===== src/rtl/mux_scan_pkg.sv =====
// Shared types and constants for the mux scan sequencer.
// Channel index splits into s1 = ch[2:0] and s0 = ch[3].
package mux_scan_pkg;

   localparam int NUM_CH = 16;
   localparam int CH_W   = 4;
   localparam int S1_W   = 3;
   localparam int S0_BIT = 3;
   localparam int DW_W   = 4;

   typedef enum logic [1:0] {
      ST_IDLE,
      ST_SETTLE,
      ST_HOLD
   } scan_st_e;

endpackage


===== src/rtl/mux_scan_if.sv =====
// Sample stream from the scan sequencer.
// Carries {channel, data} with a valid/ready handshake.
interface mux_scan_if
   import mux_scan_pkg::*;
#(
   parameter int DATA_W = 4
) ();

   logic              out_valid;
   logic              out_ready;
   logic [CH_W-1:0]   out_ch;
   logic [DATA_W-1:0] out_data;

   modport master (
      output out_valid,
      output out_ch,
      output out_data,
      input  out_ready
   );

   modport slave (
      input  out_valid,
      input  out_ch,
      input  out_data,
      output out_ready
   );

endinterface


===== src/rtl/mux_scan_next_ch.sv =====
// Finds the lowest enabled channel strictly above cur.
// found=0 when no such channel exists.
module mux_scan_next_ch
   import mux_scan_pkg::*;
(
   input  logic [NUM_CH-1:0] mask_i,
   input  logic [CH_W-1:0]   cur_i,
   output logic [CH_W-1:0]   next_o,
   output logic              found_o
);

   always_comb begin
      next_o  = '0;
      found_o = 1'b0;
      for (int i = 0; i < NUM_CH; i++) begin
         if (!found_o && mask_i[i] && (i > int'(cur_i))) begin
            next_o  = CH_W'(i);
            found_o = 1'b1;
         end
      end
   end

endmodule


===== src/rtl/mux_scan_sequencer.sv =====
// Masked round-robin scan of a 16:1 mux: select, settle,
// sample y and emit {channel, data} on a valid/ready stream.
module mux_scan_sequencer
   import mux_scan_pkg::*;
#(
   parameter int DATA_W = 4,
   parameter int DWELL  = 1
) (
   input  logic              clk,
   input  logic              rst,
   input  logic              start_i,
   input  logic              cont_i,
   input  logic [NUM_CH-1:0] ch_mask_i,
   output logic [S1_W-1:0]   sel_s1_o,
   output logic              sel_s0_o,
   input  logic [DATA_W-1:0] mux_y_i,
   output logic              busy_o,
   output logic              done_o,
   mux_scan_if.master        out_if
);

   localparam logic [DW_W-1:0] DW_LAST = DW_W'(DWELL - 1);

   scan_st_e          state_q;
   logic [CH_W-1:0]   ch_q;
   logic [DW_W-1:0]   dwell_q;
   logic [NUM_CH-1:0] mask_q;
   logic              cont_q;
   logic              valid_q;
   logic [CH_W-1:0]   och_q;
   logic [DATA_W-1:0] data_q;
   logic              done_q;

   logic [NUM_CH-1:0] mask_sel;
   logic [CH_W-1:0]   nxt_ch;
   logic              nxt_found;
   logic [CH_W-1:0]   low_ch;
   logic              low_found;
   logic [CH_W-1:0]   first_ch;

   // In IDLE the live mask is about to be latched, so look at it directly
   assign mask_sel = (state_q == ST_IDLE) ? ch_mask_i : mask_q;

   mux_scan_next_ch u_next (
      .mask_i  (mask_q),
      .cur_i   (ch_q),
      .next_o  (nxt_ch),
      .found_o (nxt_found)
   );

   mux_scan_next_ch u_first (
      .mask_i  (mask_sel),
      .cur_i   ('0),
      .next_o  (low_ch),
      .found_o (low_found)
   );

   assign first_ch = (mask_sel[0] || !low_found) ? '0 : low_ch;

   always_ff @(posedge clk) begin
      if (rst) begin
         state_q <= ST_IDLE;
         ch_q    <= '0;
         dwell_q <= '0;
         mask_q  <= '0;
         cont_q  <= 1'b0;
         valid_q <= 1'b0;
         och_q   <= '0;
         data_q  <= '0;
         done_q  <= 1'b0;
      end else begin
         done_q <= 1'b0;
         unique case (state_q)
            ST_IDLE: begin
               if (start_i) begin
                  mask_q <= ch_mask_i;
                  cont_q <= cont_i;
                  if (|ch_mask_i) begin
                     ch_q    <= first_ch;
                     dwell_q <= '0;
                     state_q <= ST_SETTLE;
                  end else begin
                     done_q <= 1'b1;
                  end
               end
            end
            ST_SETTLE: begin
               if (dwell_q == DW_LAST) begin
                  data_q  <= mux_y_i;
                  och_q   <= ch_q;
                  valid_q <= 1'b1;
                  state_q <= ST_HOLD;
               end else begin
                  dwell_q <= dwell_q + 1'b1;
               end
            end
            ST_HOLD: begin
               if (out_if.out_ready) begin
                  valid_q <= 1'b0;
                  dwell_q <= '0;
                  if (nxt_found) begin
                     ch_q    <= nxt_ch;
                     state_q <= ST_SETTLE;
                  end else begin
                     done_q <= 1'b1;
                     if (cont_q) begin
                        ch_q    <= first_ch;
                        state_q <= ST_SETTLE;
                     end else begin
                        state_q <= ST_IDLE;
                     end
                  end
               end
            end
            default: state_q <= ST_IDLE;
         endcase
      end
   end

   assign sel_s1_o        = ch_q[S1_W-1:0];
   assign sel_s0_o        = ch_q[S0_BIT];
   assign busy_o          = (state_q != ST_IDLE);
   assign done_o          = done_q;
   assign out_if.out_valid = valid_q;
   assign out_if.out_ch    = och_q;
   assign out_if.out_data  = data_q;

endmodule


===== src/flat_wrapper.sv =====
// flat-port wrapper written by rule: the top's interface ports become plain ports
module mux_scan_sequencer_flat import mux_scan_pkg::*;
#(
   parameter int DATA_W = 4,
   parameter int DWELL  = 1
)
  (clk, rst, start_i, cont_i, ch_mask_i, sel_s1_o, sel_s0_o, mux_y_i, busy_o, done_o, out_if_out_valid, out_if_out_ch, out_if_out_data, out_if_out_ready);
  mux_scan_if #(.DATA_W(DATA_W)) out_if_i ();
  input  logic clk;
  input  logic rst;
  input  logic start_i;
  input  logic cont_i;
  input  logic [NUM_CH-1:0] ch_mask_i;
  output logic [S1_W-1:0] sel_s1_o;
  output logic sel_s0_o;
  input  logic [DATA_W-1:0] mux_y_i;
  output logic busy_o;
  output logic done_o;
  output wire logic [$bits(out_if_i.out_valid)-1:0] out_if_out_valid;
  output wire logic [$bits(out_if_i.out_ch)-1:0] out_if_out_ch;
  output wire logic [$bits(out_if_i.out_data)-1:0] out_if_out_data;
  input wire logic [$bits(out_if_i.out_ready)-1:0] out_if_out_ready;
  assign out_if_out_valid = out_if_i.out_valid;
  assign out_if_out_ch = out_if_i.out_ch;
  assign out_if_out_data = out_if_i.out_data;
  assign out_if_i.out_ready = out_if_out_ready;
  mux_scan_sequencer #(.DATA_W(DATA_W), .DWELL(DWELL)) u_core (.clk(clk), .rst(rst), .start_i(start_i), .cont_i(cont_i), .ch_mask_i(ch_mask_i), .sel_s1_o(sel_s1_o), .sel_s0_o(sel_s0_o), .mux_y_i(mux_y_i), .busy_o(busy_o), .done_o(done_o), .out_if(out_if_i));
endmodule

===== config.mk =====
export PLATFORM = asap7
export DESIGN_NAME = mux_scan_sequencer_flat
export DESIGN_NICKNAME = d
export VERILOG_FILES = /design/src/rtl/mux_scan_pkg.sv /design/src/rtl/mux_scan_if.sv /design/src/rtl/mux_scan_next_ch.sv /design/src/rtl/mux_scan_sequencer.sv /design/src/flat_wrapper.sv
export SDC_FILE = /design/constraint.sdc
export NUM_CORES = 1
export LEC_CHECK = 0
export BUFFER_PORTS_ARGS = -buffer_cell BUFx3_ASAP7_75t_R
export CAP_MARGIN = 20
export CELL_PAD_IN_SITES_DETAIL_PLACEMENT = 1
export CELL_PAD_IN_SITES_GLOBAL_PLACEMENT = 1
export CORE_ASPECT_RATIO = 1.5
export CORE_MARGIN = 0.5
export CORE_UTILIZATION = 49
export CORNER = BC
export CTS_CLUSTER_DIAMETER = 40
export DETAILED_ROUTE_END_ITERATION = 10
export PLACE_DENSITY = 0.85
export SYNTH_ARGS = -nofsm -noshare
export SYNTH_HDL_FRONTEND = slang
export SYNTH_HIERARCHICAL = 1
export SYNTH_MINIMUM_KEEP_SIZE = 0
export SYNTH_SLANG_ARGS = --single-unit

===== constraint.sdc =====
# times in ps, capacitances in fF
create_clock -name clk -period 650 [get_ports clk]
set_input_delay 32.5 -clock clk [delete_from_list [all_inputs] [get_ports clk]]
set_output_delay 32.5 -clock clk [all_outputs]
set_load 0.5 [all_outputs]

==> impl_metrics.toml, run 1 <==
[floorplan]
starting_density_of_the_core = 0.504
die_area_um2 = 105
row_count = 41
die_y_um = 12.3
design.core.area_um2 = 82.5
top_level_ports = 40
die_w_um = 8.52

[placed_design]
gpl.final_weighted_congestion = 0.623
portBuffers = 39
detailed_place_hpwl_um = 811

[timing]
clock.fmax_mhz = 2450
setup_violations = 0
final_max_slew_viol_count = 0
min_period_ps = 408
rsz_0062_raised_after_global_routing = "false"
worst_hold_margin_ps = 1.58
tightestPinTransition_ps = 164
final-hold-violation-count = 0
slew_headroom = 0.486
setup_tns_ps = 0
period_share = 0.628
finClkSkew_ps = 2.18

[route]
ant_nets = 0
routed-via-count = 3460
routedWlPerCell_um = 2.08
first_pass_iters = 4
detailroute.wirelength.m3_um = 576
avgViaCountPerCell = 7.12
route.m4.wl_um = 59
wirelength_um = 1010
post-route-drc-count = 0
m2Wirelength_um = 352
initialDrtViolationCount = 112

[power_and_ir_drop]
power-per-cell-area_nw_per_um2 = 6650
leakage_power_nw = 29.2
largest_voltage_drop_on_the_vdd_net_v = 0.00187

[clocking]
cts.root.buffer_cell = "BUFx4_ASAP7_75t_R"
insertion_delay_ps = 42
cts.sinks = 37
htree_levels = 2
clock_slew_seen_by_the_registers_of_the_worst_setup_and_hold_paths_ps = 17
ctsHoldBuffers = 0
post-cts-setup-buffers = 0
num_cts_buffers = 5
clock_tree.buffer_depth = 2
cts_tree = "built"
post_cts_resized = 0

[setup_path]
crit_path_end_kind = "flip-flop"
timing.critical_path.arrival_ps = 443
criticalPathCategory = "flip-flop to flip-flop"
critical_path_required_ps = 685
critPathMaxFanout = 32
start_kind = "flip-flop"

[global_routing]
grt-ovfl-total = 0
grt_pass1_vias = 3383
largest_net_degree_at_the_start_of_global_routing = 33
grt_first_pass_wirelength_um = 1590
global_route.usage.total = 0.123

[flow_run]
maxCapViolCount = 0

[finish]
filler_cell_count = 631
area_delta_synth_final_pct = 12.4
antenna_cells = 0
nNetsFinal = 428
share_of_final_layout_standard_cells_stronger_than_drive_strength_1 = 0.389

[logic_synthesis]
synth_cells = 370
post_synth.cell_area_avg_um2 = 0.112
yosysWarningCount = 35
netlist_area_um2 = 41.6

[worst_hold_path]
worstHoldPathType = "input port to flip-flop"

[status]
outcome = "finished clean"
-- path summary, 6_finish.rpt --
path                          start                 to  slack (ps)  cells after the start
setup / recovery  u_core/state_q[1]     u_core/ch_q[1]         242                     10
hold / removal                  rst  u_core/state_q[1]           2                      2
setup reg to reg  u_core/state_q[1]     u_core/ch_q[1]         242                     10
hold reg to reg   u_core/dwell_q[2]  u_core/dwell_q[2]          43                      1
-- area by class of cell --
class                           count  area [um^2]  area share
Multi-Input combinational cell    246         25.8       0.552
Sequential cell                    37         10.8       0.231
Timing Repair Buffer               39         3.41      0.0730
Inverter                           65         2.87      0.0614
Tap cell                           82         2.39      0.0511
Clock buffer                        8         1.09      0.0234
Tie cell                            9        0.394     0.00842
-- worst max-delay path: stages, from the launching register on --
cell and delay, ps:
DFFHQNx1_ASAP7_75t_R 58, NAND2x1_ASAP7_75t_R 56, INVx1_ASAP7_75t_R 87, OA21x2_ASAP7_75t_R 44, AO32x1_ASAP7_75t_R 28, OR3x1_ASAP7_75t_R 26
AOI211x1_ASAP7_75t_R 19, AND2x4_ASAP7_75t_R 18, AO221x2_ASAP7_75t_R 23, AO32x1_ASAP7_75t_R 18, OA211x2_ASAP7_75t_R 19
-- flip-flops by register name, indices dropped and copies added, names as in the netlist --
signal / cells
u_core/mask_q: 16
u_core/ch_q: 4
u_core/dwell_q: 4
u_core/out_if.out_ch: 4
u_core/out_if.out_data: 4
u_core/state_q: 2
u_core/cont_q: 1
u_core/done_o: 1
u_core/out_if.out_valid: 1
-- layer usage --
metal | share of wire | global-route usage
M2 | 0.35 | 0.237
M3 | 0.57 | 0.293
M4 | 0.058 | 0.0277
M5 | 0.025 | 0.0306
M6 | 0 | 0
M7 | 0 | 0
-- through the flow --
stage                     std cells  setup WS, ps  power, mW   util  cell area, um^2
after floorplan                 378           343      0.221      -             41.9
after global placement          478           252      0.238  0.554             45.7
after detailed placement        478           245      0.239  0.554             45.7
after CTS                       486           247      0.310  0.567             46.8
after global routing            486           233      0.320  0.567             46.8
final                           486           242      0.311  0.567             46.8
-- placed cells by master (no fill, tap or decap), types with 4 or more instances in the layout --
cell type              n
AND2x4_ASAP7_75t_R     4
AND3x1_ASAP7_75t_R    10
AO21x1_ASAP7_75t_R    34
AO221x2_ASAP7_75t_R    6
AO32x1_ASAP7_75t_R    10
AOI211x1_ASAP7_75t_R   4
AOI21x1_ASAP7_75t_R    4
BUFx3_ASAP7_75t_R     39
BUFx4_ASAP7_75t_R      5
DFFHQNx1_ASAP7_75t_R  37
INVx1_ASAP7_75t_R     63
NAND2x1_ASAP7_75t_R   25
NOR2x1_ASAP7_75t_R     4
OA211x2_ASAP7_75t_R   37
OA21x2_ASAP7_75t_R    27
OAI21x1_ASAP7_75t_R   14
OR2x2_ASAP7_75t_R     22
OR3x1_ASAP7_75t_R     13
OR4x1_ASAP7_75t_R     10
TIELOx1_ASAP7_75t_R    9
-- power by group --
group / internal, mW / switching, mW
combinational: 0.0690 / 0.0674
clock: 0.0428 / 0.0308
sequential: 0.0970 / 0.00413
Power figures use the tool's default switching activity.
==> run 2, diff against run 1 <==
--- a/config.mk
+++ b/config.mk
@@ -5,17 +5,18 @@
 export SDC_FILE = /design/constraint.sdc
 export NUM_CORES = 1
 export LEC_CHECK = 0
+export ABC_AREA = 1
 export BUFFER_PORTS_ARGS = -buffer_cell BUFx3_ASAP7_75t_R
 export CAP_MARGIN = 20
 export CELL_PAD_IN_SITES_DETAIL_PLACEMENT = 1
 export CELL_PAD_IN_SITES_GLOBAL_PLACEMENT = 1
 export CORE_ASPECT_RATIO = 1.5
 export CORE_MARGIN = 0.5
-export CORE_UTILIZATION = 49
+export CORE_UTILIZATION = 42
 export CORNER = BC
 export CTS_CLUSTER_DIAMETER = 40
 export DETAILED_ROUTE_END_ITERATION = 10
-export PLACE_DENSITY = 0.85
+export PLACE_DENSITY = 0.77
 export SYNTH_ARGS = -nofsm -noshare
 export SYNTH_HDL_FRONTEND = slang
 export SYNTH_HIERARCHICAL = 1
==> constraint.sdc (replaced) <==
# times in ps, capacitances in fF
create_clock -name clk -period 349 [get_ports clk]
set_input_delay 17.45 -clock clk [delete_from_list [all_inputs] [get_ports clk]]
set_output_delay 17.45 -clock clk [all_outputs]
set_load 0.5 [all_outputs]
==> run 2 against run 1 <==
Design area grew 24%. Hold slack is essentially flat. Largest power group unchanged. Fmax rose by 35%. Combinational power grew to 2.6 times the previous value. Die area rose by 37%. Core utilization is 7.1 points lower. Cell count up 26%. First-iteration DRC count is 54% lower. Highest routed layer unchanged. Clock power up 93%. Global-route usage shrank 2.3 points. Sequential power is 89% higher.
==> impl_metrics.toml, run 2 <==
[setup_path]
critical_path_required_ps = 390
worst_path_max_delay_cell = "INVx1_ASAP7_75t_R"
crit_path_most_repeated_cell = "INVx1_ASAP7_75t_R"
worstReg2RegStart = "u_core/ch_q[1]"
setup.worst_path.start = "u_core/ch_q[1]"
start_kind = "flip-flop"
r2r_end = "u_core/ch_q[0]"
timing.critical_path.max_delay_family = "simple AND/OR/NAND/NOR gates"
worstSetupEndpoint = "u_core/ch_q[0]"
crit_path_end_kind = "flip-flop"
r2r_slack_ps = 47
cp_bufs_invs = 3
path_depth = 13
criticalPathCategory = "flip-flop to flip-flop"
timing.critical_path.arrival_ps = 344
critPathMaxFanout = 10
cp_slowest_stage_delay_ps = 40
reg2reg_path_depth = 13
crit_path_cell_trace = "INVx1 -> NOR2x1 -> INVx1 -> AOI21x1 -> NOR2x2 -> NAND2x2 -> OR5x1 -> INVx1 -> AO21x1 -> AO21x1 -> NOR2x2 -> NAND2x1 -> AOI21x1"

[clocking]
clock_slew_seen_by_the_registers_of_the_worst_setup_and_hold_paths_ps = 19
cts.root.buffer_cell = "BUFx4_ASAP7_75t_R"
post-cts-setup-buffers = 0
clock_tree.buffer_depth = 2
ctsHoldBuffers = 21
post_cts_resized = 0
cts.sinks = 37
insertion_delay_ps = 43
cts_tree = "built"
htree_levels = 2
num_cts_buffers = 5

[logic_synthesis]
yosysWarningCount = 35
post_synth.cell_area_avg_um2 = 0.110
synth_cells = 458
netlist_area_um2 = 50.5

[global_routing]
largest_net_degree_at_the_start_of_global_routing = 28
grt-ovfl-total = 0
global_route.usage.total = 0.101
grt_first_pass_wirelength_um = 1840
grt_pass1_vias = 3862

[power_and_ir_drop]
power-per-cell-area_nw_per_um2 = 11900
report.power.total_uw = 690
largest_voltage_drop_on_the_vdd_net_v = 0.00299
leakage_power_nw = 36.4

[timing]
worst_slack_ps = 46.7
setup_violations = 0
period_share = 0.866
setup_tns_ps = 0
worst_hold_margin_ps = 1.60
final-hold-violation-count = 0
finClkSkew_ps = 2.79
tightestPinTransition_ps = 150
rsz_0062_raised_after_global_routing = "false"
clock.fmax_mhz = 3310
slew_headroom = 0.531
min_period_ps = 302
final_max_slew_viol_count = 0

[placed_design]
portBuffers = 39
gpl.final_weighted_congestion = 0.554
detailed_place_hpwl_um = 912
post-place-ws_ps = 42.6

[finish]
multi_input_comb_area_um2 = 33.6
regMostFlops = "u_core/mask_q"
final-seq-area_um2 = 10.8
nNetsFinal = 540
antenna_cells = 0
filler_cell_count = 888
share_of_final_layout_standard_cells_stronger_than_drive_strength_1 = 0.364
max_reg_flops = 16
area_delta_synth_final_pct = 15.2
utilization = 0.496
most-common-layout-cells = "INVx1_ASAP7_75t_R, OA21x2_ASAP7_75t_R, NAND2x1_ASAP7_75t_R"
final_common_cell = "INVx1_ASAP7_75t_R"

[route]
routedWlPerCell_um = 1.84
ant_nets = 0
initialDrtViolationCount = 52
avgViaCountPerCell = 6.24
first_pass_iters = 4
wirelength_um = 1130
post-route-drc-count = 0
routed-via-count = 3832

[status]
outcome = "finished clean"

[floorplan]
die_w_um = 9.95
die_y_um = 14.4
top_level_ports = 40
starting_density_of_the_core = 0.431
row_count = 49
design.core.area_um2 = 117
die_area_um2 = 144

[worst_hold_path]
worstHoldPathType = "input port to flip-flop"

[flow_run]
maxCapViolCount = 0
## run 2: worst min-delay path by stage
stage / from / slack (ps) / endpoint / cells after the start
6_report: ch_mask_i[12] / 2 / u_core/mask_q[12] / 3
3_5_place_dp: cont_i / 34 / u_core/cont_q / 2
3_3_place_gp: cont_i / 34 / u_core/cont_q / 2
4_1_cts: ch_mask_i[12] / 0.05 / u_core/mask_q[12] / 3
2_1_floorplan: ch_mask_i[14] / 23 / u_core/mask_q[14] / 1
5_1_grt: ch_mask_i[12] / 0.1 / u_core/mask_q[12] / 3
## run 2: tightest hold or removal path, delay by kind of cell
family / cells / cell delay [ps]
compound gates: 2 / 28
buf+inv: 1 / 12
## run 2: report_power, final
part	switching (mW)	internal [mW]
sequential	0.00589	0.185
combinational	0.216	0.141
clock	0.0610	0.0808
## run 2: routing by layer
layer  vias to the layer above  routed length (um)  track usage
M3                         117                 643        0.240
M2                        2115                 413        0.199
M5                           0                  23       0.0244
M6                           0                   0            0
M7                           -                   0            0
M1                        1573                   -            -
M4                          27                  46       0.0153
## run 2: layout make-up
| type | instances | share of cell area |
|---|---|---|
| Clock buffer | 7 | 0.0183 |
| Clock inverter | 1 | 0.00125 |
| Inverter | 89 | 0.0702 |
| Multi-Input combinational cell | 311 | 0.578 |
| Sequential cell | 37 | 0.186 |
| Tap cell | 98 | 0.0492 |
| Tie cell | 4 | 0.00301 |
| Timing Repair Buffer | 67 | 0.0948 |
## run 2: per-stage QoR
stage,instances,cell area (um^2)
floorplan,461,50.6
global placement,582,55.2
detailed placement,582,55.2
CTS,611,57.9
global route,614,58.1
finish,614,58.1
==> run 3, diff against run 2 <==
--- a/config.mk
+++ b/config.mk
@@ -6,16 +6,16 @@
 export NUM_CORES = 1
 export LEC_CHECK = 0
 export ABC_AREA = 1
-export BUFFER_PORTS_ARGS = -buffer_cell BUFx3_ASAP7_75t_R
 export CAP_MARGIN = 20
 export CELL_PAD_IN_SITES_DETAIL_PLACEMENT = 1
 export CELL_PAD_IN_SITES_GLOBAL_PLACEMENT = 1
 export CORE_ASPECT_RATIO = 1.5
 export CORE_MARGIN = 0.5
-export CORE_UTILIZATION = 42
+export CORE_UTILIZATION = 45
 export CORNER = BC
 export CTS_CLUSTER_DIAMETER = 40
 export DETAILED_ROUTE_END_ITERATION = 10
+export DONT_BUFFER_PORTS = 1
 export PLACE_DENSITY = 0.77
 export SYNTH_ARGS = -nofsm -noshare
 export SYNTH_HDL_FRONTEND = slang
==> run 3 against run 2 <==
Cell count down 2.4%. Non-clock buffer count down 11. Design area decreased by 3.2%. Global-route usage up 0.76 points. Core utilization up 2.0 points. Fmax is 0.62% higher. Die area decreased by 6.1%. Critical path type unchanged. Critical endpoint unchanged. Highest routed layer unchanged.
==> impl_metrics.toml, run 3 (synthesized netlist as in run 2, its figures left out) <==
[flow_run]
maxCapViolCount = 0

[worst_hold_path]
worst_hold_startpoint = "out_if_out_ready"
worst_hold_path.num_cells = 3
timing.hold.worst_endpoint = "u_core/done_o"
worstHoldPathType = "input port to flip-flop"

[finish]
max_reg_flops = 16
filler_cell_count = 842
area_delta_synth_final_pct = 11.5
postLayoutCellArea_um2 = 56.3
antenna_cells = 0
most-common-layout-cells = "INVx1_ASAP7_75t_R, OA21x2_ASAP7_75t_R, NAND2x1_ASAP7_75t_R"
nNetsFinal = 529
regMostFlops = "u_core/mask_q"
share_of_final_layout_standard_cells_stronger_than_drive_strength_1 = 0.350
utilization = 0.517
final_cell_count_no_fill = 599
final_common_cell = "INVx1_ASAP7_75t_R"

[route]
avgViaCountPerCell = 6.32
post-route-drc-count = 0
ant_nets = 0
routedWlPerCell_um = 1.88
wirelength_um = 1130
first_pass_iters = 2
initialDrtViolationCount = 51
routed-via-count = 3788

[timing]
min_period_ps = 300
finClkSkew_ps = 2.51
tightestPinTransition_ps = 144
worst_hold_margin_ps = 3.87
slew_headroom = 0.549
period_share = 0.861
setup_tns_ps = 0
final-hold-violation-count = 0
final_max_slew_viol_count = 0
rsz_0062_raised_after_global_routing = "false"
clock.fmax_mhz = 3330
worst_slack_ps = 48.6
setup_violations = 0

[clocking]
cts.root.buffer_cell = "BUFx4_ASAP7_75t_R"
clock_slew_seen_by_the_registers_of_the_worst_setup_and_hold_paths_ps = 18
post_cts_resized = 0
cts.sinks = 37
cts_tree = "built"
htree_levels = 2
post-cts-setup-buffers = 0
num_cts_buffers = 5
clock_tree.buffer_depth = 2
insertion_delay_ps = 42

[power_and_ir_drop]
p_int_uw = 364
largest_voltage_drop_on_the_vdd_net_v = 0.00215
report.power.total_uw = 639
swShare = 0.430
power-per-cell-area_nw_per_um2 = 11400
combinationalPowerShare = 0.539
leakage_power_nw = 34.4
switching_power_of_the_nets_uw = 275
p_seq_frac = 0.299
clock_power_share = 0.162

[setup_path]
criticalPathCategory = "flip-flop to flip-flop"
cp_slowest_stage_delay_ps = 40
r2r_end = "u_core/ch_q[0]"
worst_path_max_delay_cell = "INVx1_ASAP7_75t_R"
r2r_slack_ps = 49
critical_path_required_ps = 391
timing.critical_path.arrival_ps = 342
crit_path_most_repeated_cell = "INVx1_ASAP7_75t_R"
reg2reg_path_depth = 13
critPathMaxFanout = 10
start_kind = "flip-flop"
crit_path_cell_trace = "INVx1 -> NOR2x1 -> INVx1 -> AOI21x1 -> NOR2x2 -> NAND2x2 -> OR5x1 -> INVx1 -> AO21x1 -> AO21x1 -> NOR2x2 -> NAND2x1 -> AOI21x1"
crit_path_end_kind = "flip-flop"
worstReg2RegStart = "u_core/ch_q[1]"

[floorplan]
starting_density_of_the_core = 0.463
die_y_um = 14.0
die_area_um2 = 135
top_level_ports = 40
row_count = 47
die_w_um = 9.65
design.core.area_um2 = 109

[global_routing]
largest_net_degree_at_the_start_of_global_routing = 28
grt_pass1_vias = 3798
grt-ovfl-total = 0
grt_first_pass_wirelength_um = 1790
global_route.usage.total = 0.108

[placed_design]
post-place-ws_ps = 40.1
post-place-cells = 539
portBuffers = 0
placed_area_um2 = 51.7
detailed_place_hpwl_um = 875
gpl.final_weighted_congestion = 0.534

[status]
outcome = "finished clean"
-- run 3: changes by cell type in the layout (fill, tap and decap cells not counted), sizes merged --
| cell | previous run | this run |
|---|---|---|
| BUF | 74 | 63 |
-- run 3: worst max-delay path, delay by kind of cell, from the launching register on --
kind                   cells  cell delay (ps)
AND/OR/NAND/NOR            6              126
flip-flops                 1               36
buffers and inverters      3               66
AO/OA/AOI/OAI              4               66
-- run 3: worst max path at each step --
| stage | from | endpoint | slack, ps |
|---|---|---|---|
| global route | u_core/ch_q[1] | u_core/ch_q[2] | 32 |
| global placement | u_core/ch_q[3] | u_core/ch_q[3] | 47 |
| detailed placement | u_core/ch_q[1] | u_core/ch_q[2] | 40 |
| CTS | u_core/ch_q[1] | u_core/ch_q[2] | 46 |
| finish | u_core/ch_q[1] | u_core/ch_q[0] | 49 |
| floorplan | u_core/state_q[0] | u_core/ch_q[1] | 45 |
-- run 3: area by class of cell --
type	count	area, um^2	share of cell area
tap	94	2.74	0.0487
clock inverter	1	0.0729	0.00130
timing repair buffer	56	4.14	0.0736
inverter	89	4.08	0.0725
sequential	37	10.8	0.192
multi-input combinational	311	33.6	0.597
tie	4	0.175	0.00311
clock buffer	7	0.700	0.0124
-- run 3: layer usage --
| layer | wire length [um] | GRT usage | vias up |
|---|---|---|---|
| M3 | 652 | 0.256 | 125 |
| M7 | 0 | 0 | - |
| M4 | 59 | 0.0251 | 24 |
| M2 | 391 | 0.208 | 2087 |
| M1 | - | - | 1552 |
| M6 | 0 | 0 | 0 |
| M5 | 23 | 0.0256 | 0 |
-- run 3: power groups by stage --
stage	sequential (mW)	combinational [mW]	clock, mW
2_1_floorplan	0.197	0.307	0
3_3_place_gp	0.197	0.321	0
3_5_place_dp	0.197	0.325	0
4_1_cts	0.191	0.343	0.105
5_1_grt	0.192	0.360	0.110
6_report	0.191	0.345	0.104
-- run 3: timing repair --
item / CTS / global route
hold buffers: 48 / 4
hold endpoints to repair: 32 / 4
setup endpoints to repair: 0 / 0
